===== src/rtl/tty_uart_tx_pkg.sv =====
// Shared definitions for the MCU console UART transmitter: character width,
// frame size and the transmit FSM state encodings.
package tty_uart_tx_pkg;

   localparam int TTY_W           = 7;
   localparam int UART_FRAME_BITS = 10;

   localparam logic [1:0] ST_IDLE  = 2'd0;
   localparam logic [1:0] ST_START = 2'd1;
   localparam logic [1:0] ST_DATA  = 2'd2;
   localparam logic [1:0] ST_STOP  = 2'd3;

   typedef logic [TTY_W-1:0] tty_char_t;

   // The MCU only emits 7-bit characters; the eighth data bit is always zero.
   function automatic logic [7:0] tty_frame_byte(input tty_char_t ch);
      return {1'b0, ch};
   endfunction

endpackage


===== src/rtl/tty_uart_tx_fifo.sv =====
// Synchronous character FIFO with a separate occupancy counter; pushes while
// full and pops while empty are ignored.
module tty_uart_tx_fifo
   import tty_uart_tx_pkg::*;
#(
   parameter int DEPTH = 16,
   parameter int LW    = $clog2(DEPTH) + 1
) (
   input  logic          clk_i,
   input  logic          rst_in,
   input  logic          push_i,
   input  tty_char_t     data_i,
   input  logic          pop_i,
   output tty_char_t     data_o,
   output logic          full_o,
   output logic          empty_o,
   output logic [LW-1:0] level_o
);

   localparam int AW = $clog2(DEPTH);

   tty_char_t     r_mem [DEPTH];
   logic [AW-1:0] r_wr_ptr;
   logic [AW-1:0] r_rd_ptr;
   logic [LW-1:0] r_level;
   logic          w_push;
   logic          w_pop;

   // Full/empty come from the registered level, so a push at a full edge is dropped
   // even when a pop happens on the same edge.
   assign full_o  = (r_level == LW'(DEPTH));
   assign empty_o = (r_level == {LW{1'b0}});
   assign w_push  = push_i & ~full_o;
   assign w_pop   = pop_i & ~empty_o;
   assign data_o  = r_mem[r_rd_ptr];
   assign level_o = r_level;

   always_ff @(posedge clk_i) begin
      if (w_push) begin
         r_mem[r_wr_ptr] <= data_i;
      end
   end

   always_ff @(posedge clk_i or negedge rst_in) begin
      if (!rst_in) begin
         r_wr_ptr <= {AW{1'b0}};
         r_rd_ptr <= {AW{1'b0}};
         r_level  <= {LW{1'b0}};
      end else begin
         if (w_push) begin
            r_wr_ptr <= r_wr_ptr + AW'(1);
         end
         if (w_pop) begin
            r_rd_ptr <= r_rd_ptr + AW'(1);
         end
         case ({w_push, w_pop})
            2'b10:   r_level <= r_level + LW'(1);
            2'b01:   r_level <= r_level - LW'(1);
            default: r_level <= r_level;
         endcase
      end
   end

endmodule


===== src/rtl/tty_uart_tx.sv =====
// Console UART transmitter: buffers MCU characters and sends them 8N1, LSB first,
// on a flop-driven TX line.
module tty_uart_tx
   import tty_uart_tx_pkg::*;
#(
   parameter int CLKS_PER_BIT = 434,
   parameter int FIFO_DEPTH   = 16
) (
   input  logic                        clk_i,
   input  logic                        rst_in,
   input  logic [TTY_W-1:0]            tty_i,
   input  logic                        tty_we_i,
   output logic                        uart_tx_o,
   output logic                        busy_o,
   output logic                        overflow_o,
   output logic [$clog2(FIFO_DEPTH):0] level_o
);

   localparam int              BW            = $clog2(CLKS_PER_BIT);
   localparam int              LW            = $clog2(FIFO_DEPTH) + 1;
   localparam logic [BW-1:0]   BAUD_LAST     = BW'(CLKS_PER_BIT - 1);
   localparam logic [2:0]      LAST_DATA_IDX = 3'(UART_FRAME_BITS - 3);

   logic [1:0]    r_state;
   logic [BW-1:0] r_baud;
   logic [2:0]    r_idx;
   logic [7:0]    r_shift;
   logic          r_tx;
   logic          r_active;
   logic          r_overflow;

   tty_char_t     w_head;
   logic          w_full;
   logic          w_empty;
   logic          w_tick;
   logic          w_pop;

   assign w_tick = (r_baud == {BW{1'b0}});
   assign w_pop  = ~w_empty & ((r_state == ST_IDLE) | ((r_state == ST_STOP) & w_tick));

   tty_uart_tx_fifo #(
      .DEPTH (FIFO_DEPTH),
      .LW    (LW)
   ) u_fifo (
      .clk_i   (clk_i),
      .rst_in  (rst_in),
      .push_i  (tty_we_i),
      .data_i  (tty_i),
      .pop_i   (w_pop),
      .data_o  (w_head),
      .full_o  (w_full),
      .empty_o (w_empty),
      .level_o (level_o)
   );

   always_ff @(posedge clk_i or negedge rst_in) begin
      if (!rst_in) begin
         r_state <= ST_IDLE;
         r_baud  <= {BW{1'b0}};
         r_idx   <= 3'd0;
         r_shift <= 8'd0;
      end else begin
         case (r_state)
            ST_IDLE: begin
               if (w_pop) begin
                  r_shift <= tty_frame_byte(w_head);
                  r_baud  <= BAUD_LAST;
                  r_state <= ST_START;
               end
            end
            ST_START: begin
               if (w_tick) begin
                  r_baud  <= BAUD_LAST;
                  r_idx   <= 3'd0;
                  r_state <= ST_DATA;
               end else begin
                  r_baud  <= r_baud - BW'(1);
               end
            end
            ST_DATA: begin
               if (w_tick) begin
                  r_baud <= BAUD_LAST;
                  if (r_idx == LAST_DATA_IDX) begin
                     r_state <= ST_STOP;
                  end else begin
                     r_idx   <= r_idx + 3'd1;
                  end
               end else begin
                  r_baud <= r_baud - BW'(1);
               end
            end
            ST_STOP: begin
               // Back-to-back frames: the next start bit follows the stop bit with no idle gap.
               if (w_tick) begin
                  r_baud <= BAUD_LAST;
                  if (w_pop) begin
                     r_shift <= tty_frame_byte(w_head);
                     r_state <= ST_START;
                  end else begin
                     r_state <= ST_IDLE;
                  end
               end else begin
                  r_baud <= r_baud - BW'(1);
               end
            end
            default: r_state <= ST_IDLE;
         endcase
      end
   end

   // The line and busy tail lag the FSM by one cycle so every bit lasts exactly CLKS_PER_BIT.
   always_ff @(posedge clk_i or negedge rst_in) begin
      if (!rst_in) begin
         r_tx       <= 1'b1;
         r_active   <= 1'b0;
         r_overflow <= 1'b0;
      end else begin
         case (r_state)
            ST_START: r_tx <= 1'b0;
            ST_DATA:  r_tx <= r_shift[r_idx];
            default:  r_tx <= 1'b1;
         endcase
         r_active   <= (r_state != ST_IDLE);
         r_overflow <= r_overflow | (tty_we_i & w_full);
      end
   end

   assign uart_tx_o  = r_tx;
   assign overflow_o = r_overflow;
   assign busy_o     = (r_state != ST_IDLE) | r_active | ~w_empty;

endmodule


===== config.mk =====
export PLATFORM = asap7
export DESIGN_NAME = tty_uart_tx
export DESIGN_NICKNAME = d
export VERILOG_FILES = /design/src/rtl/tty_uart_tx_pkg.sv /design/src/rtl/tty_uart_tx_fifo.sv /design/src/rtl/tty_uart_tx.sv
export SDC_FILE = /design/constraint.sdc
export NUM_CORES = 1
export LEC_CHECK = 0
export BUFFER_PORTS_ARGS = -buffer_cell BUFx3_ASAP7_75t_R
export CELL_PAD_IN_SITES_DETAIL_PLACEMENT = 1
export CELL_PAD_IN_SITES_GLOBAL_PLACEMENT = 2
export CORE_ASPECT_RATIO = 1.75
export CORE_MARGIN = 1
export CORE_UTILIZATION = 43
export CORNER = WC
export DETAILED_ROUTE_END_ITERATION = 16
export PLACE_DENSITY_LB_ADDON = 0.08
export SYNTH_ARGS = -nofsm -noshare
export SYNTH_HDL_FRONTEND = slang
export SYNTH_SLANG_ARGS = --single-unit

===== constraint.sdc =====
# times in ps, capacitances in fF
create_clock -name clk_i -period 730 [get_ports clk_i]
set_clock_uncertainty 5 [all_clocks]
set_input_delay 73 -clock clk_i [delete_from_list [all_inputs] [get_ports clk_i]]
set_output_delay 73 -clock clk_i [all_outputs]
set_load 0.5 [all_outputs]

# == Yosys cells after proc, flatten, opt, wreduce, memory -nomap -nowiden ==
# Memory sizes are Yosys's and may differ from the RTL's.
# Index checks and enable logic that the tools add are counted.
# Widths: inputs -> output; s select.
# classes
n_eq_ne,13
bitwise_logic,11
add_sub_neg,6
reduce_logical,11
mux,23
order_cmp,1
# op_table
cell,n
$mux 9,2
$pmux 9 s2,1
$mux 8,2
$pmux 8 s2,1
$mux 2,5
$ne 2x2->1 const B,5
$pmux 5 s2,1
$logic_not 9->1,1
$mux 3,3
$sub 9x1->9 const B,1
$add 4x1->4 const B,2
$pmux 2 s4,1
$reduce_bool 2->1,4
$eq 2x2->1 const B,3
$pmux 3 s2,1
$add 5x1->5 const B,1
$and 1x1->1,5
$eq 5x5->1 const B,1
$logic_not 5->1,1
$reduce_and 5->1,1
$sub 5x1->5 const B,1
$eq 2x1->1 const B,2
$lt 3x4->1 const B,1
$mux 1,4
11 further kinds,15
# totals
inputBits,10
regBits,38
ramBits,112
wordCells,76
memories,1
output_inout_bits,8
# mem_list
memory,words,width,read_ports,rd_ports_with_merged_regs,wr,line,rtl
u_fifo.r_mem,16,7,1,0,1,tty_uart_tx_fifo.sv:22,tty_char_t r_mem [DEPTH];

# == Logic depth before layout (Yosys ltp) ==
# Gate-level depths: netlist of run 1.
# logic_depth
depth_word,7
depth_mapped,12
ltp_nobuf,10

# == Modules after synthesis ==
# A second synthesis of run 1 with hierarchy kept.
# unflattened
cells_unflattened,822
area_unflattened_um2,110.079
# modules_own_cells
module,cells_per_inst,area_each_um2,seq_area_each_um2,instances
tty_uart_tx_fifo,663,87.830,37.587,1
tty_uart_tx,159,22.249,9.098,1

# == Least setup slack after synthesis of run 1 ==
# Ideal clock, no wire load.
# synth_path
path_kind,register to register
start,register r_baud[1]
end,register u_fifo.r_level[3] (netlist: u_fifo.level_o[3])
n_path_buf,1
period_less_slack_ps,650.8
slack_ps,79.2
setup_ps,34.2
t_required_ps,690.8
stages_incl_launch_ff,12
arrival_ps,611.6
cell_sequence,DFFASRHQNx1 > AND5x2 > AND5x2 > OA211x2 > BUFx3 > FAx1 > INVx1 > FAx1 > OR3x1 > OR3x1 > OA211x2 > XNOR2x2
# synth_between
elab_chain_cells,7
elab_cells_between_ends,9
cone_classes,eq/ne: 2; mux: 1; bitwise: 4; reduce/logical: 2
# synth_lines
element,line,rtl
start: declaration,tty_uart_tx.sv:25,logic [BW-1:0] r_baud;
start signal: assignment,tty_uart_tx.sv:59,r_baud <= {BW{1'b0}};
start signal: assignment,tty_uart_tx.sv:77,r_baud <= r_baud - BW'(1);
start signal: assignment,tty_uart_tx.sv:89,r_baud <= r_baud - BW'(1);
$logic_not 9->1 (*),tty_uart_tx.sv:38,assign w_tick = (r_baud == {BW{1'b0}});
$and 1x1->1 (*),tty_uart_tx.sv:39,assign w_pop = ~w_empty & ((r_state == ST_IDLE) | ((r_state == ST_STOP) & w_tick));
$or 1x1->1 (*),tty_uart_tx.sv:39,
$and 1x1->1 (*),tty_uart_tx.sv:39,
$and 1x1->1 (*),tty_uart_tx_fifo.sv:34,assign w_pop = pop_i & ~empty_o;
$eq 2x1->1 or $eq 2x2->1 (tied branches),tty_uart_tx_fifo.sv:56,"case ({w_push, w_pop})"
$pmux 5 s2 or $reduce_bool 2->1 (tied branches),--,
end signal: assignment,tty_uart_tx_fifo.sv:57,2'b10: r_level <= r_level + LW'(1);
end signal: assignment,tty_uart_tx_fifo.sv:58,2'b01: r_level <= r_level - LW'(1);
end signal: assignment,tty_uart_tx_fifo.sv:59,default: r_level <= r_level;
end: declaration,tty_uart_tx_fifo.sv:25,logic [LW-1:0] r_level;
# Mark *: on every way between the ends. The rest lies on a longest branch, timed or not.
# A chain may end at the register's enable or synchronous reset.

# == Final worst setup path of run 1 ==
# Same ends and word-level chain as after synthesis.

==> metrics.yaml, run 1 <==
dp.cells: 936
hold_viol: 0
clockRootBuffer: "BUFx4"
final_util_pct: 48.01
gr-usage-all-layers_pct: 8.733
min_path_type: "in2reg"
fin_hold_ws_ps: 9.303
synth_ff_type: "DFFHQNx1"
cts_tree: "built"
tightestPinTransition_ps: 231.1
ys_seq_area_share_pct: 43.88
n_antenna_cell: 0
slew_headroom_pct: 27.77
startpoint_type: "register"
powerDensity_nw_per_um2: 7140
routed_wl_um: 2198
die-area_um2: 316.8
synth_area_um2: 106.4
power_leakage_nw: 1316
worstSetupPathType: "reg2reg"
grt_overflow: 0
clock-sinks: 149
hpwlAfterDp_um: 1535
max_stage_delay_ps: 109
postCtsSetupBuffers: 0
grt_max_degree: 37
fin_crit_ps: 685.3
via_count: 6809
core-area_um2: 242.7
synthTopCellsByArea: "DFFHQNx1 31%, DFFASRHQNx1 13%, AO21x1 12%"
placed_area_um2: 110.1
clock.fmax_mhz: 1459
status: "finished, final reports clean"
p_int_mw: 0.5944
power_mw: 0.8317
clkPwrFrac_pct: 22.3
crit_fanout: 6
crit_chain: "AND5x2, AND5x2, OA211x2, FAx1, INVx1, FAx1, OR3x1, OR3x1, OA211x2, XNOR2x2"
io_buffer_count: 17
vdd_drop_max_mv: 1.687
slowest_stage: "DFFASRHQNx1"
synth_top_cell_by_area: "DFFHQNx1"
vias_per_cell: 6.948
comb_power_share_pct: 30.8
p_switching_mw: 0.2360
rsz0062_at_grt: "no"
grt_pass1_vias: 6709
initial_core_util_pct: 43.85
chipWidth_um: 13.89
dieHeight_um: 22.81
cts-buffers-inserted: 17
m3_length_um: 1270
drv_cap: 0
worst_ep_arrival_time_ps: 772
final.fill_count: 1557
dr.first_iter.drc_count: 82
synth_top_area_share_pct: 30.69
io_pins: 18
place_congestion: 0.5517
cp-end-kind: "register"
htreeDepth: 4
ys_warn_count: 1
dr.max_layer_used: "M5"
setup_viol: 0
antenna_left: 0
syn_inst: 779
fin_tns_setup_ps: 0
switching_share_pct: 28.38
drtPass1Iterations: 4
dp_slack_ps: 56.96
synth_most_common_cell: "AO21x1"
p_seq_share_pct: 46.9
path_clk_slew_ps: 22
async_flop_share_pct: 24.83
setup_slack_ps: 44.67
m2Wirelength_um: 811
period_share_pct: 93.88
grt_pass1_wl_um: 3468
wl_per_cell_um: 2.243
drive_above_1_share_pct: 26.69
fin_nets: 827
fin_cells: 980
drc: 0
synthTopCellsByCount: "148 x AO21x1, 112 x DFFHQNx1, 95 x NOR2x1"
syn_to_final_growth_pct: 9.482
design_area_um2: 116.5
avgSynthCellArea_um2: 0.1366
report.final.slew_viol_count: 0
ys_ff_latch: 149
clockBufferDepth: 2
clk_latency_ps: 127
rrSetupSlack_ps: 45
required_ps: 817
fp-row-count: 76
synth_cell_types: 35
wl_m4_um: 79
-- logic make-up after synthesis --
| family | synth area share [%] |
|---|---|
| other cells | 0.04111 |
| simple gates | 24.94 |
| buf+inv | 5.837 |
| fa+ha+maj | 0.3837 |
| xor+xnor | 1.672 |
| compound gates | 23.25 |
| flops | 43.88 |
-- flip-flops by register name, indices dropped and copies added, names as in the netlist --
signal and count:
overflow_o 1, r_active 1, r_baud 9, r_idx 3, r_shift 7, r_state 2, u_fifo.level_o 5, u_fifo.r_mem 112
u_fifo.r_rd_ptr 4, u_fifo.r_wr_ptr 4, uart_tx_o 1
-- worst paths after layout --
kind / from / to / depth (start not counted)
max in group asynchronous: rst_in / u_fifo.level_o[0]$_DFFE_PN0P_ / 5
min in group asynchronous: rst_in / uart_tx_o$_DFF_PN1_ / 5
worst max-delay path: r_baud[1]$_DFFE_PN0P_ / u_fifo.level_o[3]$_DFFE_PN0P_ / 10
worst max register to register: r_baud[1]$_DFFE_PN0P_ / u_fifo.level_o[3]$_DFFE_PN0P_ / 10
worst min-delay path: tty_i[3] / u_fifo.r_mem[6][3]$_DFFE_PP_ / 2
worst min register to register: r_baud[8]$_DFFE_PN0P_ / r_baud[8]$_DFFE_PN0P_ / 1
-- what timing repair did --
action,CTS,global route
setup endpoints to repair,0,0
endpoints found under the hold margin,82,0
hold buffers,12,0
-- layout by cell type, fill, tap and decap left out, types with 25 or more instances in the layout --
master / count
AO21x1: 148
DFFHQNx1: 112
NOR2x1: 95
AND2x2: 61
NAND2x1: 46
OA21x2: 40
DFFASRHQNx1: 37
TIEHIx1: 37
INVx1: 32
BUFx2: 25
-- area by class of cell --
cell class                 count  area (µm²)  area share, %
multi-input combinational    535       53.46          45.89
sequential                   149       46.69          40.08
clock buffer                  27       5.103          4.380
tap                          152       4.432          3.805
timing repair buffer          41       3.310          2.841
tie                           37       1.618          1.389
inverter                      34       1.516          1.302
clock inverter                 5      0.3645         0.3129
-- critical path, delay by kind of cell (launching register included) --
| family | cells | cell delay (ps) |
|---|---|---|
| AO/OA/AOI/OAI | 2 | 116 |
| XOR/XNOR | 1 | 44 |
| adder cells (fa/ha/maj) | 2 | 85 |
| buffers and inverters | 1 | 34 |
| flip-flops | 1 | 109 |
| AND/OR/NAND/NOR | 4 | 256 |
-- layer usage --
layer	vias to the layer above	global-route usage (%)
M1	2679	-
M6	0	0
M7	-	0
M5	0	2.149
M3	191	20.70
M4	23	2.000
M2	3916	17.03
-- power groups by stage --
stage	logic [mW]	registers, mW	clock network (mW)
finish	0.256	0.390	0.186
global route	0.271	0.396	0.195
CTS	0.258	0.390	0.189
detailed placement	0.255	0.396	0
global placement	0.251	0.395	0
floorplan	0.238	0.382	0
No activity file was read; power rests on OpenSTA's default activity.
==> run 2: changes to the inputs <==
- CELL_PAD_IN_SITES_DETAIL_PLACEMENT: 1 -> not set
- CELL_PAD_IN_SITES_GLOBAL_PLACEMENT: 2 -> not set
- CORE_UTILIZATION: 43 -> 50
==> run 2 against run 1 <==
Compared with the run above:
- maximum frequency grew 0.83%
- setup slack gained 5.7 ps
- worst hold slack gained 17 ps
- sequential share of layout area grew 0.15 points
- final cell count shrank 1.0%
- largest cell class unchanged
- first-iteration DRC count grew 17%
- sequential power is essentially flat
- register-to-register slack gained 6 ps
- critical path depth is the same
- routed wire length shrank 7.7%
==> metrics.yaml, run 2 (synthesized netlist as in run 1, its figures left out) <==
status: "finished, final reports clean"
worst_ep_arrival_time_ps: 769  # -3 ps
via_count: 6808  # -0.015%
grt_overflow: 0  # unchanged
initial_core_util_pct: 50.63  # +6.8 points
drtPass1Iterations: 4  # unchanged
drv_cap: 0  # unchanged
crit_chain: "AND5x2, AND5x2, OA211x2, FAx1, INVx1, FAx1, OR3x1, OR3x1, OA211x2, XNOR2x2"
htreeDepth: 4  # unchanged
report.final.slew_viol_count: 0  # unchanged
fin_hold_ws_ps: 26.80  # +17.49 ps
core-area_um2: 210.1  # -13%
drive_above_1_share_pct: 26.57  # -0.12 points
grt_pass1_vias: 6429  # -4.2%
cts_resized: 0
routed_wl_um: 2029  # -7.7%
gr-usage-all-layers_pct: 9.291  # +0.56 points
cts-buffers-inserted: 17  # unchanged
worstSetupPathType: "reg2reg"
drc: 0  # unchanged
p_seq_share_pct: 47.2  # +0.3 points
min_path_type: "in2reg"
required_ps: 820  # +3 ps
clkPwrFrac_pct: 21.9  # -0.4 points
startpoint_type: "register"
dr.first_iter.drc_count: 96  # +17%
io_buffer_count: 17  # unchanged
syn_to_final_growth_pct: 9.071
cts_hold_repair.buffers: 12  # unchanged
clockRootBuffer: "BUFx4"
max_stage_delay_ps: 108  # about the same
clk_latency_ps: 128  # about the same
p_switching_mw: 0.2352  # -0.35%
cts_tree: "built"
tightestPinTransition_ps: 252.3  # +21.16 ps
vdd_drop_max_mv: 2.475  # +47%
powerDensity_nw_per_um2: 7117  # -0.32%
p_int_mw: 0.5894  # -0.84%
largest_reg_flops: 112  # unchanged
rsz0062_at_grt: "no"
cp_top_family: "simple AND/OR/NAND/NOR gates"
fin_crit_ps: 679.7  # -5.667 ps
io_pins: 18  # unchanged
place_congestion: 0.5474  # -0.78%
hpwlAfterDp_um: 1390  # -9.5%
period_share_pct: 93.11  # -0.78 points
layout_common_cells: "148 x AO21x1, 112 x DFFHQNx1, 95 x NOR2x1, 61 x AND2x2, 46 x NAND2x1"
grt_max_degree: 61  # +65%
cp_num_buf_inv: 1  # unchanged
postCtsSetupBuffers: 0  # unchanged
power_leakage_nw: 1313  # -0.23%
switching_share_pct: 28.48  # +0.10 points
slew_headroom_pct: 21.16  # -6.6 points
crit_fanout: 6  # unchanged
comb_power_share_pct: 30.9  # about the same
final_common_cell: "AO21x1"
grt_pass1_wl_um: 3236  # -6.7%
setup_viol: 0  # unchanged
regMostFlops: "u_fifo.r_mem"
clock.fmax_mhz: 1471  # +0.83%
fin_tns_setup_ps: 0  # unchanged
worstHoldStart: "tty_i[1]"
n_antenna_cell: 0  # unchanged
cp-end-kind: "register"
chipWidth_um: 13.03  # -6.2%
reg.largest.list: "u_fifo.r_mem x112, r_baud x9, r_shift x7"
critPathLaunch: "r_baud[1]$_DFFE_PN0P_"
wl_per_cell_um: 2.092  # -6.7%
fin_nets: 828  # +0.12%
hold_viol: 0  # unchanged
r2r-start: "r_baud[1]$_DFFE_PN0P_"
die-area_um2: 277.4  # -12%
slowest_stage: "DFFASRHQNx1"
vias_per_cell: 7.019  # +1.0%
dieHeight_um: 21.30  # -6.6%
clockBufferDepth: 2  # unchanged
antenna_left: 0  # unchanged
fp-row-count: 71  # -6.6%
clock-sinks: 149  # unchanged
path_clk_slew_ps: 23  # about the same
[run 2: worst paths after layout]
kind / slack, ps / endpoint / cells past startpoint
max reg2reg: 50 / u_fifo.level_o[3]$_DFFE_PN0P_ / 10
min: 27 / u_fifo.r_mem[2][1]$_DFFE_PP_ / 3
max: 50 / u_fifo.level_o[3]$_DFFE_PN0P_ / 10
min in group asynchronous: 30 / uart_tx_o$_DFF_PN1_ / 6
min reg2reg: 92 / u_fifo.r_mem[9][5]$_DFFE_PP_ / 2
max in group asynchronous: 549 / r_baud[2]$_DFFE_PN0P_ / 6
[run 2: cell type report]
cell class                 instances  area, µm²
fill                            1055      94.08
multi-input combinational        535      53.46
sequential                       149      46.69
clock buffer                      25      4.841
tap                              142      4.141
timing repair buffer              42      3.353
tie                               37      1.618
inverter                          34      1.516
clock inverter                     6     0.4374
[run 2: layer usage]
metal / routed length (µm) / GRT usage, % / up-vias
M7: 0 / 0 / -
M6: 0 / 0 / 0
M5: 32 / 2.252 / 2
M4: 95 / 2.215 / 30
M3: 1156 / 21.12 / 239
M2: 745 / 19.16 / 3858
M1: - / - / 2679
[run 2: power groups by stage]
stage / sequential (mW) / clock (mW) / combinational [mW]
6_report: 0.390 / 0.181 / 0.255
5_1_grt: 0.395 / 0.190 / 0.268
4_1_cts: 0.390 / 0.184 / 0.255
3_5_place_dp: 0.396 / 0 / 0.253
3_3_place_gp: 0.394 / 0 / 0.250
2_1_floorplan: 0.382 / 0 / 0.238
[run 2: tightest hold or removal path, cell delays in order]
cell and delay [ps]:
BUFx2 23, BUFx3 42, AO21x1 40
[run 2: through the flow]
stage,instance area (µm²),power [mW],utilization [%],std cells,setup WS [ps]
after CTS,115.9,0.8289,55.16,968,53.96
final,116.1,0.8259,55.23,970,50.33
after global placement,109.8,0.6445,52.23,925,71.89
after floorplan,108.0,0.6203,-,815,79.18
after global routing,116.1,0.8533,55.23,970,31.23
after detailed placement,109.8,0.6481,52.23,925,61.46
